This run uses the ASAP7 PDK with modified .lib files. The gates' delay, capacitance and power values were changed, so the results differ from those of the original ASAP7. The other PDK files (.lef, .gds, wire RC) are unchanged.

--- config.mk ---
export PLATFORM = asap7
export DESIGN_NAME = cmd_frame_parser
export DESIGN_NICKNAME = d
export VERILOG_FILES = /design/src/rtl/cmd_frame_parser.sv
export SDC_FILE = /design/constraint.sdc
export NUM_CORES = 1
export LEC_CHECK = 0
export ABC_AREA = 1
export BC_NLDM_LIB_FILES = /design/modified/asap7sc7p5t_AO_RVT_FF_nldm_211120.lib /design/modified/asap7sc7p5t_INVBUF_RVT_FF_nldm_220122.lib /design/modified/asap7sc7p5t_OA_RVT_FF_nldm_211120.lib /design/modified/asap7sc7p5t_SIMPLE_RVT_FF_nldm_211120.lib /design/modified/asap7sc7p5t_SEQ_RVT_FF_nldm_220123.lib
export BUFFER_PORTS_ARGS = -buffer_cell BUFx4_ASAP7_75t_R
export CAP_MARGIN = 20
export CELL_PAD_IN_SITES_DETAIL_PLACEMENT = 1
export CELL_PAD_IN_SITES_GLOBAL_PLACEMENT = 2
export CORE_MARGIN = 1
export CORE_UTILIZATION = 25
export CORNER = BC
export DETAILED_ROUTE_END_ITERATION = 12
export PLACE_DENSITY_LB_ADDON = 0.12
export SETUP_SLACK_MARGIN = 30.0
export SYNTH_ARGS = -nofsm -noshare
export SYNTH_HDL_FRONTEND = slang
export SYNTH_SLANG_ARGS = --single-unit
--- constraint.sdc ---
# times in ps, capacitances in fF
create_clock -name clk -period 280 [get_ports clk]
set_clock_uncertainty 10 [all_clocks]
set_input_delay 0 -clock clk [delete_from_list [all_inputs] [get_ports clk]]
set_output_delay 0 -clock clk [all_outputs]
set_load 1 [all_outputs]
--- src/rtl/cmd_frame_parser.sv ---
// cmd_frame_parser
// Groups the aligned 16-bit frame stream into complete commands. Filler frames
// (Sync 0x817E, PLL-lock 0xAAAA) are dropped. A command is presented as a
// single-cycle cmd_valid strobe; the command fields hold until the next strobe.
//
// Ports:
//   clk, reset           system clock, async active-high reset
//   valid_in, datain     aligned frame stream, frame considered when valid_in=1
//   cmd_valid            one-cycle strobe, command complete
//   cmd_type             1 trig, 2 clear, 3 gpulse, 4 cal, 5 wrreg, 6 rdreg, 7 rdtrig
//   cmd_hdr, cmd_data    header frame, payload frames left-justified
//   busy                 inside a multi-frame command
//   err_count            saturating protocol error count
//   sync_count           saturating Sync frame count
//
// State table
//   state     | meaning
//   S_IDLE    | waiting for a header or trigger frame
//   S_PAYLOAD | collecting payload frames, rem_q frames still to come
module cmd_frame_parser #(
  parameter int ERR_W  = 8,
  parameter int SYNC_W = 8
) (
  input  logic              clk,
  input  logic              reset,
  input  logic              valid_in,
  input  logic [15:0]       datain,
  output logic              cmd_valid,
  output logic [2:0]        cmd_type,
  output logic [15:0]       cmd_hdr,
  output logic [47:0]       cmd_data,
  output logic              busy,
  output logic [ERR_W-1:0]  err_count,
  output logic [SYNC_W-1:0] sync_count
);

  localparam logic [15:0] SYNC_FRAME = 16'h817E;
  localparam logic [15:0] PLL_FRAME  = 16'hAAAA;

  typedef enum logic {S_IDLE, S_PAYLOAD} state_t;

  state_t             state_q, state_d;
  logic [1:0]         rem_q, rem_d;
  logic [2:0]         ptype_q, ptype_d;
  logic [15:0]        phdr_q, phdr_d;
  logic [47:0]        pay_q, pay_d;
  logic               cmd_valid_q, cmd_valid_d;
  logic [2:0]         cmd_type_q, cmd_type_d;
  logic [15:0]        cmd_hdr_q, cmd_hdr_d;
  logic [47:0]        cmd_data_q, cmd_data_d;
  logic [ERR_W-1:0]   err_q, err_d;
  logic [SYNC_W-1:0]  sync_q, sync_d;

  logic               is_sync, is_filler, err_inc;
  logic [2:0]         hdr_type;
  logic [1:0]         slot;
  logic [47:0]        pay_ins;

  function automatic logic is_trigger(input logic [7:0] b);
    case (b)
      8'h2B, 8'h2D, 8'h2E, 8'h33, 8'h35, 8'h36, 8'h39, 8'h3A,
      8'h3C, 8'h4B, 8'h4D, 8'h4E, 8'h53, 8'h55, 8'h56: return 1'b1;
      default: return 1'b0;
    endcase
  endfunction

  function automatic logic [2:0] classify(input logic [15:0] f);
    case (f)
      16'h5A5A: return 3'd2;
      16'h5C5C: return 3'd3;
      16'h6363: return 3'd4;
      16'h6666: return 3'd5;
      16'h6565: return 3'd6;
      16'h6969: return 3'd7;
      default:  return 3'd0;
    endcase
  endfunction

  function automatic logic [1:0] payload_len(input logic [2:0] t);
    case (t)
      3'd2, 3'd3: return 2'd1;
      3'd4, 3'd5: return 2'd3;
      3'd6, 3'd7: return 2'd2;
      default:    return 2'd0;
    endcase
  endfunction

  always_comb begin
    is_sync   = (datain == SYNC_FRAME);
    is_filler = is_sync || (datain == PLL_FRAME);
    hdr_type  = classify(datain);
    // Slot of the incoming payload frame: frames already received so far.
    slot      = payload_len(ptype_q) - rem_q;
    pay_ins   = pay_q;
    case (slot)
      2'd0:    pay_ins[47:32] = datain;
      2'd1:    pay_ins[31:16] = datain;
      default: pay_ins[15:0]  = datain;
    endcase
  end

  always_comb begin
    state_d     = state_q;
    rem_d       = rem_q;
    ptype_d     = ptype_q;
    phdr_d      = phdr_q;
    pay_d       = pay_q;
    cmd_valid_d = 1'b0;
    cmd_type_d  = cmd_type_q;
    cmd_hdr_d   = cmd_hdr_q;
    cmd_data_d  = cmd_data_q;
    err_inc     = 1'b0;
    sync_d      = sync_q;

    if (valid_in) begin
      if (is_sync && (sync_q != {SYNC_W{1'b1}}))
        sync_d = sync_q + {{(SYNC_W-1){1'b0}}, 1'b1};

      case (state_q)
        S_IDLE: begin
          if (is_trigger(datain[15:8])) begin
            cmd_valid_d = 1'b1;
            cmd_type_d  = 3'd1;
            cmd_hdr_d   = datain;
            cmd_data_d  = 48'd0;
          end else if (hdr_type != 3'd0) begin
            phdr_d  = datain;
            ptype_d = hdr_type;
            pay_d   = 48'd0;
            rem_d   = payload_len(hdr_type);
            state_d = S_PAYLOAD;
          end else if (!is_filler) begin
            err_inc = 1'b1;
          end
        end
        S_PAYLOAD: begin
          if (is_filler) begin
            err_inc = 1'b1;
            rem_d   = 2'd0;
            state_d = S_IDLE;
          end else begin
            pay_d = pay_ins;
            rem_d = rem_q - 2'd1;
            if (rem_q == 2'd1) begin
              cmd_valid_d = 1'b1;
              cmd_type_d  = ptype_q;
              cmd_hdr_d   = phdr_q;
              cmd_data_d  = pay_ins;
              state_d     = S_IDLE;
            end
          end
        end
        default: state_d = S_IDLE;
      endcase
    end

    err_d = err_q;
    if (err_inc && (err_q != {ERR_W{1'b1}}))
      err_d = err_q + {{(ERR_W-1){1'b0}}, 1'b1};
  end

  always_ff @(posedge clk or posedge reset) begin
    if (reset) begin
      state_q     <= S_IDLE;
      rem_q       <= 2'd0;
      ptype_q     <= 3'd0;
      phdr_q      <= 16'd0;
      pay_q       <= 48'd0;
      cmd_valid_q <= 1'b0;
      cmd_type_q  <= 3'd0;
      cmd_hdr_q   <= 16'd0;
      cmd_data_q  <= 48'd0;
      err_q       <= '0;
      sync_q      <= '0;
    end else begin
      state_q     <= state_d;
      rem_q       <= rem_d;
      ptype_q     <= ptype_d;
      phdr_q      <= phdr_d;
      pay_q       <= pay_d;
      cmd_valid_q <= cmd_valid_d;
      cmd_type_q  <= cmd_type_d;
      cmd_hdr_q   <= cmd_hdr_d;
      cmd_data_q  <= cmd_data_d;
      err_q       <= err_d;
      sync_q      <= sync_d;
    end
  end

  assign cmd_valid  = cmd_valid_q;
  assign cmd_type   = cmd_type_q;
  assign cmd_hdr    = cmd_hdr_q;
  assign cmd_data   = cmd_data_q;
  assign busy       = (state_q == S_PAYLOAD);
  assign err_count  = err_q;
  assign sync_count = sync_q;

endmodule

--- asap7_excerpts/config.mk ---
# From asap7/config.mk (excerpt)
# The design's config.mk overrides what is set with ?=.
export DONT_USE_CELLS          = *x1p*_ASAP7* *xp*_ASAP7*
export DONT_USE_CELLS          += SDF* ICG*
export IO_PLACER_H             ?= M4
export IO_PLACER_V             ?= M5
export MIN_ROUTING_LAYER       ?= M2
export MIN_CLK_ROUTING_LAYER   ?= M4
export MAX_ROUTING_LAYER       ?= M7
--- asap7_excerpts/tech.lef ---
# From asap7/lef/asap7_tech_1x_201209.lef (excerpt)
LAYER M2
  TYPE ROUTING ;
  DIRECTION HORIZONTAL ;
  WIDTH 0.018 ;
  PITCH 0.045 0.036 ;
END M2
LAYER M3
  TYPE ROUTING ;
  DIRECTION VERTICAL ;
  PITCH 0.036 ;
  WIDTH 0.018 ;
END M3
LAYER M4
  TYPE ROUTING ;
  DIRECTION HORIZONTAL ;
  PITCH 0.048 ;
  WIDTH 0.024 ;
END M4
LAYER M5
  TYPE ROUTING ;
  DIRECTION VERTICAL ;
  PITCH 0.048 ;
  WIDTH 0.024 ;
END M5
LAYER M6
  TYPE ROUTING ;
  DIRECTION HORIZONTAL ;
  PITCH 0.064 ;
  WIDTH 0.032 ;
END M6
LAYER M7
  TYPE ROUTING ;
  DIRECTION VERTICAL ;
  PITCH 0.064 ;
  WIDTH 0.032 ;
  TYPE ROUTING ;
  DIRECTION VERTICAL ;
END M7
# From asap7/lef/asap7sc7p5t_28_R_1x_220121a.lef (excerpt)
SITE asap7sc7p5t
  CLASS CORE ;
  SIZE 0.054 BY 0.270 ;
END asap7sc7p5t
--- asap7_excerpts/setRC.tcl ---
# From asap7/setRC.tcl (excerpt)
# kohm/um and fF/um, for estimates until the routed wires are extracted.
set_layer_rc -layer M2 -resistance 4.62311E-02 -capacitance 1.84542E-01
set_layer_rc -layer M3 -resistance 3.63251E-02 -capacitance 1.53955E-01
set_layer_rc -layer M4 -resistance 2.03083E-02 -capacitance 1.89434E-01
set_layer_rc -layer M5 -resistance 1.93005E-02 -capacitance 1.71593E-01
set_layer_rc -layer M6 -resistance 1.18619E-02 -capacitance 1.76146E-01
set_layer_rc -layer M7 -resistance 1.25311E-02 -capacitance 1.47030E-01
set_wire_rc -signal -resistance 3.23151E-02 -capacitance 1.73323E-01
set_wire_rc -clock -resistance 5.13971E-02 -capacitance 1.44549E-01
--- asap7_excerpts/modified/cells.lib ---
/* Modified .lib (not the original ASAP7 values) */
/* Excerpt of the modified library that the flow read. Cells: for some kinds of gate, the type with
   the most instances after synthesis. It also covers part of the worst setup path after layout.
   Delay tables are given for some arcs of that path, cut to the rows and columns near its slews and
   loads. Of an arc's conditions, only those that set its delay on the path are kept. The other
   tables are samples, cut to their first index points. Units and nominal conditions, the same in
   each file, are given once. Everything else is left out. */
/* /design/modified/asap7sc7p5t_AO_RVT_FF_nldm_211120.lib (modified) */
library (asap7sc7p5t_AO_RVT_FF_nldm_211120) {
  delay_model : table_lookup;
  capacitive_load_unit (1,ff);
  leakage_power_unit : "1pW";
  time_unit : "1ps";
  voltage_unit : "1V";
  nom_voltage : 0.77;
  lu_table_template (delay_template_7x7_x1) {
    variable_1 : input_net_transition;
    variable_2 : total_output_net_capacitance;
  }
  cell (AO21x1_ASAP7_75t_R) {
    area : 0.08748;
    leakage_power () {
      value : 65.6121;
    }
    pin (Y) {
      direction : output;
      function : "(A1 * A2) + (B)";
    }
    pin (A1) {
      direction : input;
      capacitance : 0.861811;
    }
    pin (A2) {
      direction : input;
      capacitance : 0.8815;
    }
    pin (B) {
      direction : input;
      capacitance : 0.881904;
    }
  }
  cell (AOI21x1_ASAP7_75t_R) {
    area : 0.11664;
    pin (Y) {
      direction : output;
      function : "(!A1 * !B) + (!A2 * !B)";
      timing () {
        related_pin : "B";
        timing_sense : negative_unate;
        timing_type : combinational;
        when : "(A1 * !A2)";
        cell_rise (delay_template_7x7_x1) {
          index_1 ("10, 20");
          index_2 ("1.44, 2.88");
          values ( \
            "10.0856, 13.523", \
            "12.7463, 16.4513" \
          );
        }
      }
    }
    pin (A1) {
      direction : input;
      capacitance : 1.72331;
    }
    pin (A2) {
      direction : input;
      capacitance : 1.51478;
    }
    pin (B) {
      direction : input;
      capacitance : 1.72585;
    }
  }
}
/* /design/modified/asap7sc7p5t_INVBUF_RVT_FF_nldm_220122.lib (modified) */
library (asap7sc7p5t_INVBUF_RVT_FF_nldm_211120) {
  lu_table_template (delay_template_7x7_x1) {
    variable_1 : input_net_transition;
    variable_2 : total_output_net_capacitance;
  }
  cell (BUFx2_ASAP7_75t_R) {
    area : 0.0729;
    leakage_power () {
      value : 42.6195;
    }
    pin (Y) {
      direction : output;
      function : "A";
    }
    pin (A) {
      direction : input;
      capacitance : 0.588583;
    }
  }
  cell (BUFx6f_ASAP7_75t_R) {
    area : 0.1458;
    pin (Y) {
      direction : output;
      function : "A";
      timing () {
        related_pin : "A";
        timing_sense : positive_unate;
        timing_type : combinational;
        cell_rise (delay_template_7x7_x1) {
          index_1 ("10, 20, 40, 80");
          index_2 ("46.08, 92.16, 184.32");
          values ( \
            "20.9005, 34.0368, 60.126", \
            "22.552, 35.6237, 61.6806", \
            "24.8468, 37.9361, 64.0389", \
            "27.7389, 40.8945, 67.0654" \
          );
        }
      }
    }
    pin (A) {
      direction : input;
      capacitance : 1.35982;
    }
  }
  cell (INVx1_ASAP7_75t_R) {
    area : 0.04374;
    leakage_power () {
      value : 26.7453;
    }
    pin (Y) {
      direction : output;
      function : "!A";
    }
    pin (A) {
      direction : input;
      capacitance : 0.970877;
    }
  }
  cell (INVx2_ASAP7_75t_R) {
    area : 0.05832;
    pin (Y) {
      direction : output;
      function : "!A";
      timing () {
        related_pin : "A";
        timing_sense : negative_unate;
        timing_type : combinational;
        cell_fall (delay_template_7x7_x1) {
          index_1 ("10, 20, 40, 80");
          index_2 ("2.88, 5.76, 11.52");
          values ( \
            "6.85323, 9.92937, 15.9258", \
            "8.76263, 12.5944, 18.6992", \
            "11.2387, 16.355, 24.0162", \
            "14.1948, 20.9947, 31.4669" \
          );
        }
      }
    }
    pin (A) {
      direction : input;
      capacitance : 1.87504;
    }
  }
}
/* /design/modified/asap7sc7p5t_OA_RVT_FF_nldm_211120.lib (modified) */
library (asap7sc7p5t_OA_RVT_FF_nldm_211120) {
  lu_table_template (delay_template_7x7_x1) {
    variable_1 : input_net_transition;
    variable_2 : total_output_net_capacitance;
  }
  power_lut_template (power_template_7x7_x1) {
    variable_1 : input_transition_time;
    variable_2 : total_output_net_capacitance;
  }
  cell (OAI21x1_ASAP7_75t_R) {
    area : 0.11664;
    leakage_power () {
      value : 47.6188;
    }
    pin (Y) {
      direction : output;
      function : "(!A1 * !A2) + (!B)";
      timing () {
        related_pin : "A1";
        timing_sense : negative_unate;
        timing_type : combinational;
        cell_rise (delay_template_7x7_x1) {
          index_1 ("10, 20");
          index_2 ("0.72, 1.44");
          values ( \
            "6.39066, 7.71078", \
            "8.14933, 9.78215" \
          );
        }
      }
      internal_power () {
        related_pin : "B";
        when : "(!A1 * A2)";
        rise_power (power_template_7x7_x1) {
          index_1 ("5, 10");
          index_2 ("0.72, 1.44, 2.88");
          values ( \
            "0.327282, 0.33361, 0.342412", \
            "0.3197, 0.323518, 0.331587" \
          );
        }
      }
    }
    pin (A1) {
      direction : input;
      capacitance : 1.32595;
    }
    pin (A2) {
      direction : input;
      capacitance : 1.15444;
    }
    pin (B) {
      direction : input;
      capacitance : 1.47541;
    }
  }
}
/* /design/modified/asap7sc7p5t_SIMPLE_RVT_FF_nldm_211120.lib (modified) */
library (asap7sc7p5t_SIMPLE_RVT_FF_nldm_250407) {
  lu_table_template (delay_template_7x7) {
    variable_1 : input_net_transition;
    variable_2 : total_output_net_capacitance;
  }
  power_lut_template (power_template_7x7) {
    variable_1 : input_transition_time;
    variable_2 : total_output_net_capacitance;
  }
  cell (AND2x2_ASAP7_75t_R) {
    area : 0.08748;
    cell_leakage_power : 74.9394;
    leakage_power () {
      value : 74.9394;
    }
    pin (Y) {
      direction : output;
      function : "(A * B)";
      timing () {
        related_pin : "A";
        timing_sense : positive_unate;
        timing_type : combinational;
        cell_rise (delay_template_7x7) {
          index_1 ("5, 10");
          index_2 ("1.44, 2.88");
          values ( \
            "14.6598, 17.17", \
            "15.6383, 18.1461" \
          );
        }
      }
    }
    pin (A) {
      direction : input;
      capacitance : 0.616424;
    }
    pin (B) {
      direction : input;
      capacitance : 0.628942;
    }
  }
  cell (NAND2x1_ASAP7_75t_R) {
    area : 0.08748;
    cell_leakage_power : 33.5905;
    leakage_power () {
      value : 33.5905;
    }
    pin (Y) {
      direction : output;
      function : "(!A) + (!B)";
      timing () {
        related_pin : "B";
        timing_sense : negative_unate;
        timing_type : combinational;
        cell_rise (delay_template_7x7) {
          index_1 ("10, 20, 40");
          index_2 ("1.44, 2.88");
          values ( \
            "7.53646, 10.5566", \
            "9.7584, 13.1212", \
            "12.9124, 17.3272" \
          );
        }
      }
      internal_power () {
        related_pin : "B";
        rise_power (power_template_7x7) {
          index_1 ("5, 10, 20");
          index_2 ("0.72, 1.44, 2.88");
          values ( \
            "0.256402, 0.28033, 0.302224", \
            "0.233854, 0.254614, 0.278761", \
            "0.225882, 0.238302, 0.254964" \
          );
        }
      }
    }
    pin (A) {
      direction : input;
      capacitance : 1.04661;
    }
    pin (B) {
      direction : input;
      capacitance : 1.04813;
    }
  }
  cell (NOR2x1_ASAP7_75t_R) {
    area : 0.08748;
    cell_leakage_power : 25.2301;
    leakage_power () {
      value : 25.2301;
    }
    pin (Y) {
      direction : output;
      function : "(!A * !B)";
      timing () {
        related_pin : "A";
        timing_sense : negative_unate;
        timing_type : combinational;
        cell_rise (delay_template_7x7) {
          index_1 ("5, 10, 20");
          index_2 ("0.72, 1.44, 2.88");
          values ( \
            "4.46188, 5.70414, 8.13384", \
            "5.26333, 6.54524, 8.9871", \
            "6.29585, 7.82425, 10.5375" \
          );
        }
      }
    }
    pin (A) {
      direction : input;
      capacitance : 1.32912;
    }
    pin (B) {
      direction : input;
      capacitance : 1.34711;
    }
  }
  cell (OR2x2_ASAP7_75t_R) {
    area : 0.08748;
    cell_leakage_power : 68.3514;
    leakage_power () {
      value : 68.3514;
    }
    pin (Y) {
      direction : output;
      function : "(A) + (B)";
      timing () {
        related_pin : "A";
        timing_sense : positive_unate;
        timing_type : combinational;
        cell_rise (delay_template_7x7) {
          index_1 ("5, 10, 20");
          index_2 ("1.44, 2.88, 5.76");
          values ( \
            "9.42724, 10.9817, 13.7221", \
            "10.4573, 12.0078, 14.7532", \
            "12.3987, 13.9491, 16.6873" \
          );
        }
      }
    }
    pin (A) {
      direction : input;
      capacitance : 0.556895;
    }
    pin (B) {
      direction : input;
      capacitance : 0.554881;
    }
  }
  cell (TIEHIx1_ASAP7_75t_R) {
    area : 0.04374;
    cell_leakage_power : 0.639986;
    leakage_power () {
      value : 0.639986;
    }
    pin (H) {
      direction : output;
      function : "1";
    }
  }
  cell (XOR2x2_ASAP7_75t_R) {
    area : 0.16038;
    cell_leakage_power : 124.599;
    leakage_power () {
      value : 124.599;
    }
    pin (Y) {
      direction : output;
      function : "(A * !B) + (!A * B)";
      timing () {
        related_pin : "A";
        timing_sense : non_unate;
        timing_type : combinational;
        cell_rise (delay_template_7x7) {
          index_1 ("5, 10");
          index_2 ("2.88, 5.76, 11.52, 23.04");
          values ( \
            "22.444, 26.2896, 33.2121, 46.4404", \
            "23.7298, 27.5746, 34.4975, 47.7248" \
          );
        }
      }
    }
    pin (A) {
      direction : input;
      capacitance : 1.31449;
    }
    pin (B) {
      direction : input;
      capacitance : 1.4279;
    }
  }
}
/* /design/modified/asap7sc7p5t_SEQ_RVT_FF_nldm_220123.lib (modified) */
library (asap7sc7p5t_SEQ_RVT_FF_nldm_220123) {
  lu_table_template (delay_template_7x7) {
    variable_1 : input_net_transition;
    variable_2 : total_output_net_capacitance;
  }
  power_lut_template (passive_power_template_7x1) {
    variable_1 : input_transition_time;
  }
  cell (DFFASRHQNx1_ASAP7_75t_R) {
    area : 0.37908;
    leakage_power () {
      value : 131.563;
    }
    pin (QN) {
      direction : output;
      function : "IQN";
      timing () {
        related_pin : "CLK";
        timing_sense : non_unate;
        timing_type : rising_edge;
        cell_rise (delay_template_7x7) {
          index_1 ("5, 10");
          index_2 ("2.88, 5.76");
          values ( \
            "31.9507, 38.6285", \
            "33.005, 39.6815" \
          );
        }
      }
    }
    pin (CLK) {
      direction : input;
      capacitance : 0.488057;
      internal_power () {
        when : "(!D * !RESETN * !SETN * !QN)";
        rise_power (passive_power_template_7x1) {
          index_1 ("5, 10, 20");
          values ( \
            "0.371295, 0.365923, 0.360719" \
          );
        }
      }
    }
    pin (D) {
      direction : input;
      capacitance : 0.604726;
    }
    pin (RESETN) {
      direction : input;
      capacitance : 0.778822;
    }
    pin (SETN) {
      direction : input;
      capacitance : 1.12953;
    }
    ff (IQN,IQNN) {
      clear : "!SETN";
      clocked_on : "CLK";
      next_state : "!D";
      preset : "!RESETN";
    }
  }
}
The following results are with the modified .lib, not the original.
======== Cells and area after synthesis, for the excerpt's cell types ========
cells by type
  cell              count  area (µm²)
  NAND2x1           193    16.884
  OAI21x1           168    19.596
  DFFASRHQNx1       154    58.378
  INVx1             135    5.905
  NOR2x1            96     8.398
  OR2x2             43     3.762
  BUFx2             31     2.260
  AO21x1            20     1.750
  AOI21x1           15     1.750
  XOR2x2            14     2.245
  BUFx6f            14     2.041
  INVx2             8      0.467
  AND2x2            4      0.350
  TIEHIx1           1      0.044
  other types (19)  141    18.312
  all cells         1037   142.140

======== Slew, load and delay along the final worst setup path ========
Extracted parasitics: loads include the wires, and delays are computed at the effective capacitance, not at the whole load.
start of the path
  kind .................................... flip-flop to flip-flop
  launch clock arrival .................... 48.9 ps
arc by arc
  cell         timing arc  edges       wire delay to the input (ps)  slew at the input (ps)  fanout  load capacitance (fF)  arc delay (ps)
  DFFASRHQNx1  CLK->QN     rise->rise  0.0                           6.9                     2       4.41                   35.7
  INVx2        A->Y        rise->fall  0.3                           26.0                    6       7.28                   15.2
  NAND2x1      B->Y        fall->rise  0.5                           21.5                    1       1.61                   10.3
  OAI21x1      B->Y        rise->fall  0.1                           12.7                    1       1.43                   6.9
  XOR2x2       A->Y        fall->rise  0.2                           9.3                     3       7.26                   28.8
  BUFx6f       A->Y        rise->rise  0.6                           23.3                    63      102.52                 28.2
  OAI21x1      A2->Y       rise->fall  29.9                          115.2                   1       1.87                   12.7
  AOI21x1      B->Y        fall->rise  0.2                           18.5                    2       2.31                   14.5
  INVx1        A->Y        rise->fall  0.1                           30.2                    1       1.42                   10.2
  OAI21x1      A1->Y       fall->rise  0.1                           12.6                    1       0.64                   6.7
end of the path
  data arrival time ....................... 250.2 ps
  data required time ...................... 293.5 ps
  path slack .............................. 43.3 ps

The following results are with the modified .lib, not the original.
==> results summary <==
The cell with the largest stage delay on the worst path is DFFASRHQNx1_ASAP7_75t_R. The synthesized netlist devotes 0% of its cell area to adder and majority cells. The final critical path takes up 84.5% of the cycle. The path type of the worst setup path is flip-flop to flip-flop. The number of remaining DRC errors is 0.

Detailed routing placed a total of 1.82 mm of wire on M3. Entering global routing, the biggest net connects 64 pins. The M4 wirelength from detailed routing came out at 159 µm. The global route total overflow is 0. STA classifies the critical path startpoint as a flip-flop. The number of primary I/O pins came out at 104. The number of storage elements in the synthesis netlist came out at 154. After clock tree synthesis, the setup repair step added 0 buffers. The sequential share of the synthesized area came out at 41.1%. The count of hold-fix buffers inserted at cts came out at 108. The area of all placed cells without fillers came out at 176 µm².

The instance area at placement came out at 159 µm². After clock tree synthesis, the repair step resized 0 gates. The fraction of registers with async set or reset after synthesis came out at 100%. The area used by multi-input combinational logic is 69.2 µm². The clock-pin slew on the worst setup and hold paths is 7 ps. STA puts the critical path data required time at 293 ps.

The length in cells of the worst reg-to-reg path came out at 9. The cell that appears most often on the critical path is OAI21x1_ASAP7_75t_R. The worst setup path is captured at a flip-flop. The average vias per placed instance is 6.11. The number of instances in the synthesized netlist came out at 1,037.

In the global route stage, overall resource usage came out at 6.99%. The violation count after the first detailed-routing iteration is 145. On the critical path the largest part of the delay comes from buffers and inverters. The parity-gate share of the synthesized area counting xor and xnor cells is 1.82%. The number of warnings reported in the yosys synthesis log came out at 1. The maximum root-to-sink buffer count is 2. The count of H-tree levels built during CTS came out at 4. The synthesized-area fraction occupied by ao, oa, aoi and oai cells is 17.4%.

The routed wire length came out at 3.74 mm. The library cell used as clock root buffer is BUFx8_ASAP7_75t_R. The maximum operating frequency is 4.22 GHz. Summed over all nets, the half-perimeter wirelength after detailed placement is 2.50 mm.

The initial core utilization came out at 25.1%. The final critical delay including setup and external delays is 237 ps. The areal power density over the cells came out at 29,600 mW/mm².

Overall power consumption after layout is estimated at 5.22 mW. After floorplanning, the core was divided into 88 placement rows. The antenna diode instance count came out at 0. The number of buffers added on ports is 103. The number of CTS-inserted buffers is 17. The global placer's final weighted congestion came out at 0.536. The detailed-routing wirelength on M2 came out at 1.68 mm. The sum of buffers and inverters on the critical path came out at 3. The reported max-cap violation count came out at 0.

The setup TNS is 0 ps. The number of pins exceeding their max-slew limit in the final report came out at 0. The global-route wire length before repair came out at 5.63 mm. The total count of hold-check failures in the final report is 0. The analysis attributes to cell leakage a power of 52.8 nW. The area of all sequential standard cells is 58.4 µm².

Traced cell by cell, the critical path runs through INVx2, NAND2x1, OAI21x1, XOR2x2, BUFx6f, OAI21x1, AOI21x1, INVx1, OAI21x1. The area share of the leading cell type in the synthesized netlist came out at 41.1%. After filler insertion, the fill cell instance count of the layout stands at 3,155. Dividing the detail-routed wire length by the instance count gives 2.35 µm.

The commonest cells after synthesis are NAND2x1_ASAP7_75t_R (193), OAI21x1_ASAP7_75t_R (168), DFFASRHQNx1_ASAP7_75t_R (154), INVx1_ASAP7_75t_R (135), NOR2x1_ASAP7_75t_R (96). The delay of the slowest cell on the worst path is 36 ps. The area growth from synthesis to layout is 24.1%. Yosys attributes the largest share of cell area to DFFASRHQNx1_ASAP7_75t_R (41%), OAI21x1_ASAP7_75t_R (14%), NAND2x1_ASAP7_75t_R (12%), NOR2x1_ASAP7_75t_R (5.9%), INVx1_ASAP7_75t_R (4.2%). Of the cells placed in the final design, the portion with a size suffix greater than 1 is 27.9%. The number of sinks handled by clock tree synthesis came out at 154. In this run the mean area of a mapped cell was 0.137 µm². The number of antenna-violating nets in the routed design came out at 0. The clock tree from TritonCTS is built. The number of different library cells in the post-synthesis netlist is 33. The synthesized design spends more area on one cell type than any other, namely DFFASRHQNx1_ASAP7_75t_R. Before antenna repair, the detailed router went through 4 iterations. For this run, the post-layout net count is 1,420. NAND2x1_ASAP7_75t_R is the most common cell in the netlist. Across the VDD grid, the largest voltage drop is 9.58 mV. The via count is 9,711. The die covers 668 µm². The actual transition at the worst max-transition pin came out at 145 ps. By area, the combinational part of the netlist is dominated by simple AND/OR/NAND/NOR gates.

Setup violations remaining at the end of the flow were counted as 0. The worst slew slack as a fraction of its limit came out at 54.8%. The vertical die dimension came out at 25.8 µm. The min-delay analysis places its worst path in the category input pin to flip-flop. The later pin in the worst-skew pair is clocked with a latency of 54 ps. Setup repair after global routing left no endpoint under its margin.

The logic depth of the worst setup path including buffers is 9. Summing every instance area after synthesis gives 142 µm². The floorplan step set the die width to 25.8 µm.

The via count of the first global-routing pass is 9,606. After floorplanning, the core was sized to cover 566 µm². The hold path depth is 7. Data arrives at the worst endpoint at 250 ps. The dominant register cell in the synthesized netlist is DFFASRHQNx1_ASAP7_75t_R. The maximum fanout count along the critical path came out at 63. The area fraction in and, or, nand and nor cells after synthesis came out at 29.5%. The run finished with clean final reports.
==> path summary, 6_finish.rpt <==
kind / startpoint / end / slack, ps
hold reg to reg: phdr_q[6] / phdr_q[6] / 16
hold / removal: datain[14] / cmd_data[46] / 4
setup / recovery: rem_q[0] / cmd_data[7] / 43
setup reg to reg: rem_q[0] / cmd_data[7] / 43
max in group asynchronous: reset / cmd_data[5] / 203
min in group asynchronous: reset / cmd_hdr[4] / 6
==> per-layer routing <==
metal | vias to the layer above | share of wire, % | track usage, %
M2 | 5603 | 45 | 16.5
M4 | 81 | 4.3 | 2.23
M6 | 0 | 0 | 0
M3 | 243 | 49 | 13.6
M1 | 3784 | - | -
M5 | 0 | 2.2 | 1.87
M7 | - | 0 | 0
==> placed cells by master (no fill, tap or decap), types with 31 or more instances in the layout <==
master / Yosys / layout
NOR2x1_ASAP7_75t_R: 96 / 96
OR2x2_ASAP7_75t_R: 43 / 42
DFFASRHQNx1_ASAP7_75t_R: 154 / 154
BUFx4_ASAP7_75t_R: 0 / 103
BUFx2_ASAP7_75t_R: 31 / 134
NAND2x1_ASAP7_75t_R: 193 / 193
INVx1_ASAP7_75t_R: 135 / 135
OR3x1_ASAP7_75t_R: 31 / 31
TIEHIx1_ASAP7_75t_R: 1 / 154
NOR3x1_ASAP7_75t_R: 34 / 34
OAI21x1_ASAP7_75t_R: 168 / 168
==> cell type report <==
cell class / instances / area share (%)
tap: 176 / 2.91
tie: 154 / 3.82
inverter: 152 / 4.07
timing repair buffer: 258 / 12.7
sequential: 154 / 33.1
clock inverter: 10 / 0.380
multi-input combinational: 664 / 39.2
clock buffer: 22 / 3.78
==> registers in the layout (all words and copies together), names as in the netlist <==
register / flops
phdr_q: 16
pay_q: 48
cmd_valid: 1
cmd_type: 3
rem_q: 2
ptype_q: 3
sync_count: 8
cmd_data: 48
busy: 1
cmd_hdr: 16
err_count: 8
==> per-stage QoR <==
| stage | instances | setup WS [ps] | utilization, % | hold slack [ps] |
|---|---|---|---|---|
| floorplan | 1190 | 95.4 | - | 0.917 |
| global placement | 1425 | 71.5 | 28.2 | 12.3 |
| detailed placement | 1425 | 69.9 | 28.2 | 10.3 |
| CTS | 1565 | 63.4 | 30.9 | 0.156 |
| global route | 1590 | 31.3 | 31.2 | 0.957 |
| finish | 1590 | 43.3 | 31.2 | 4.02 |
==> worst register-to-register path, stage delays in order (launching register included) <==
cell                     delay, ps
DFFASRHQNx1_ASAP7_75t_R         36
INVx2_ASAP7_75t_R               15
NAND2x1_ASAP7_75t_R             11
OAI21x1_ASAP7_75t_R              7
XOR2x2_ASAP7_75t_R              29
BUFx6f_ASAP7_75t_R              29
OAI21x1_ASAP7_75t_R             43
AOI21x1_ASAP7_75t_R             15
INVx1_ASAP7_75t_R               10
OAI21x1_ASAP7_75t_R              7
==> power breakdown <==
group          total, mW  switching, mW  leakage [nW]  internal (mW)
combinational       2.48           1.48          37.3           1.00
clock               1.26          0.411          3.64          0.850
sequential          1.48          0.185          11.8           1.29
total               5.22           2.08          52.8           3.15
==> cells by family (layout without fill, tap and decap cells) <==
family / count (synthesis) / in the layout
and+or+nand+nor: 431 / 431
buffers and inverters: 218 / 442
AOI/OAI and AO/OA: 217 / 217
DFF: 154 / 154
xor gates and xnor gates: 16 / 16
other: 1 / 154
Note: power is estimated with default switching activity, not from simulation.
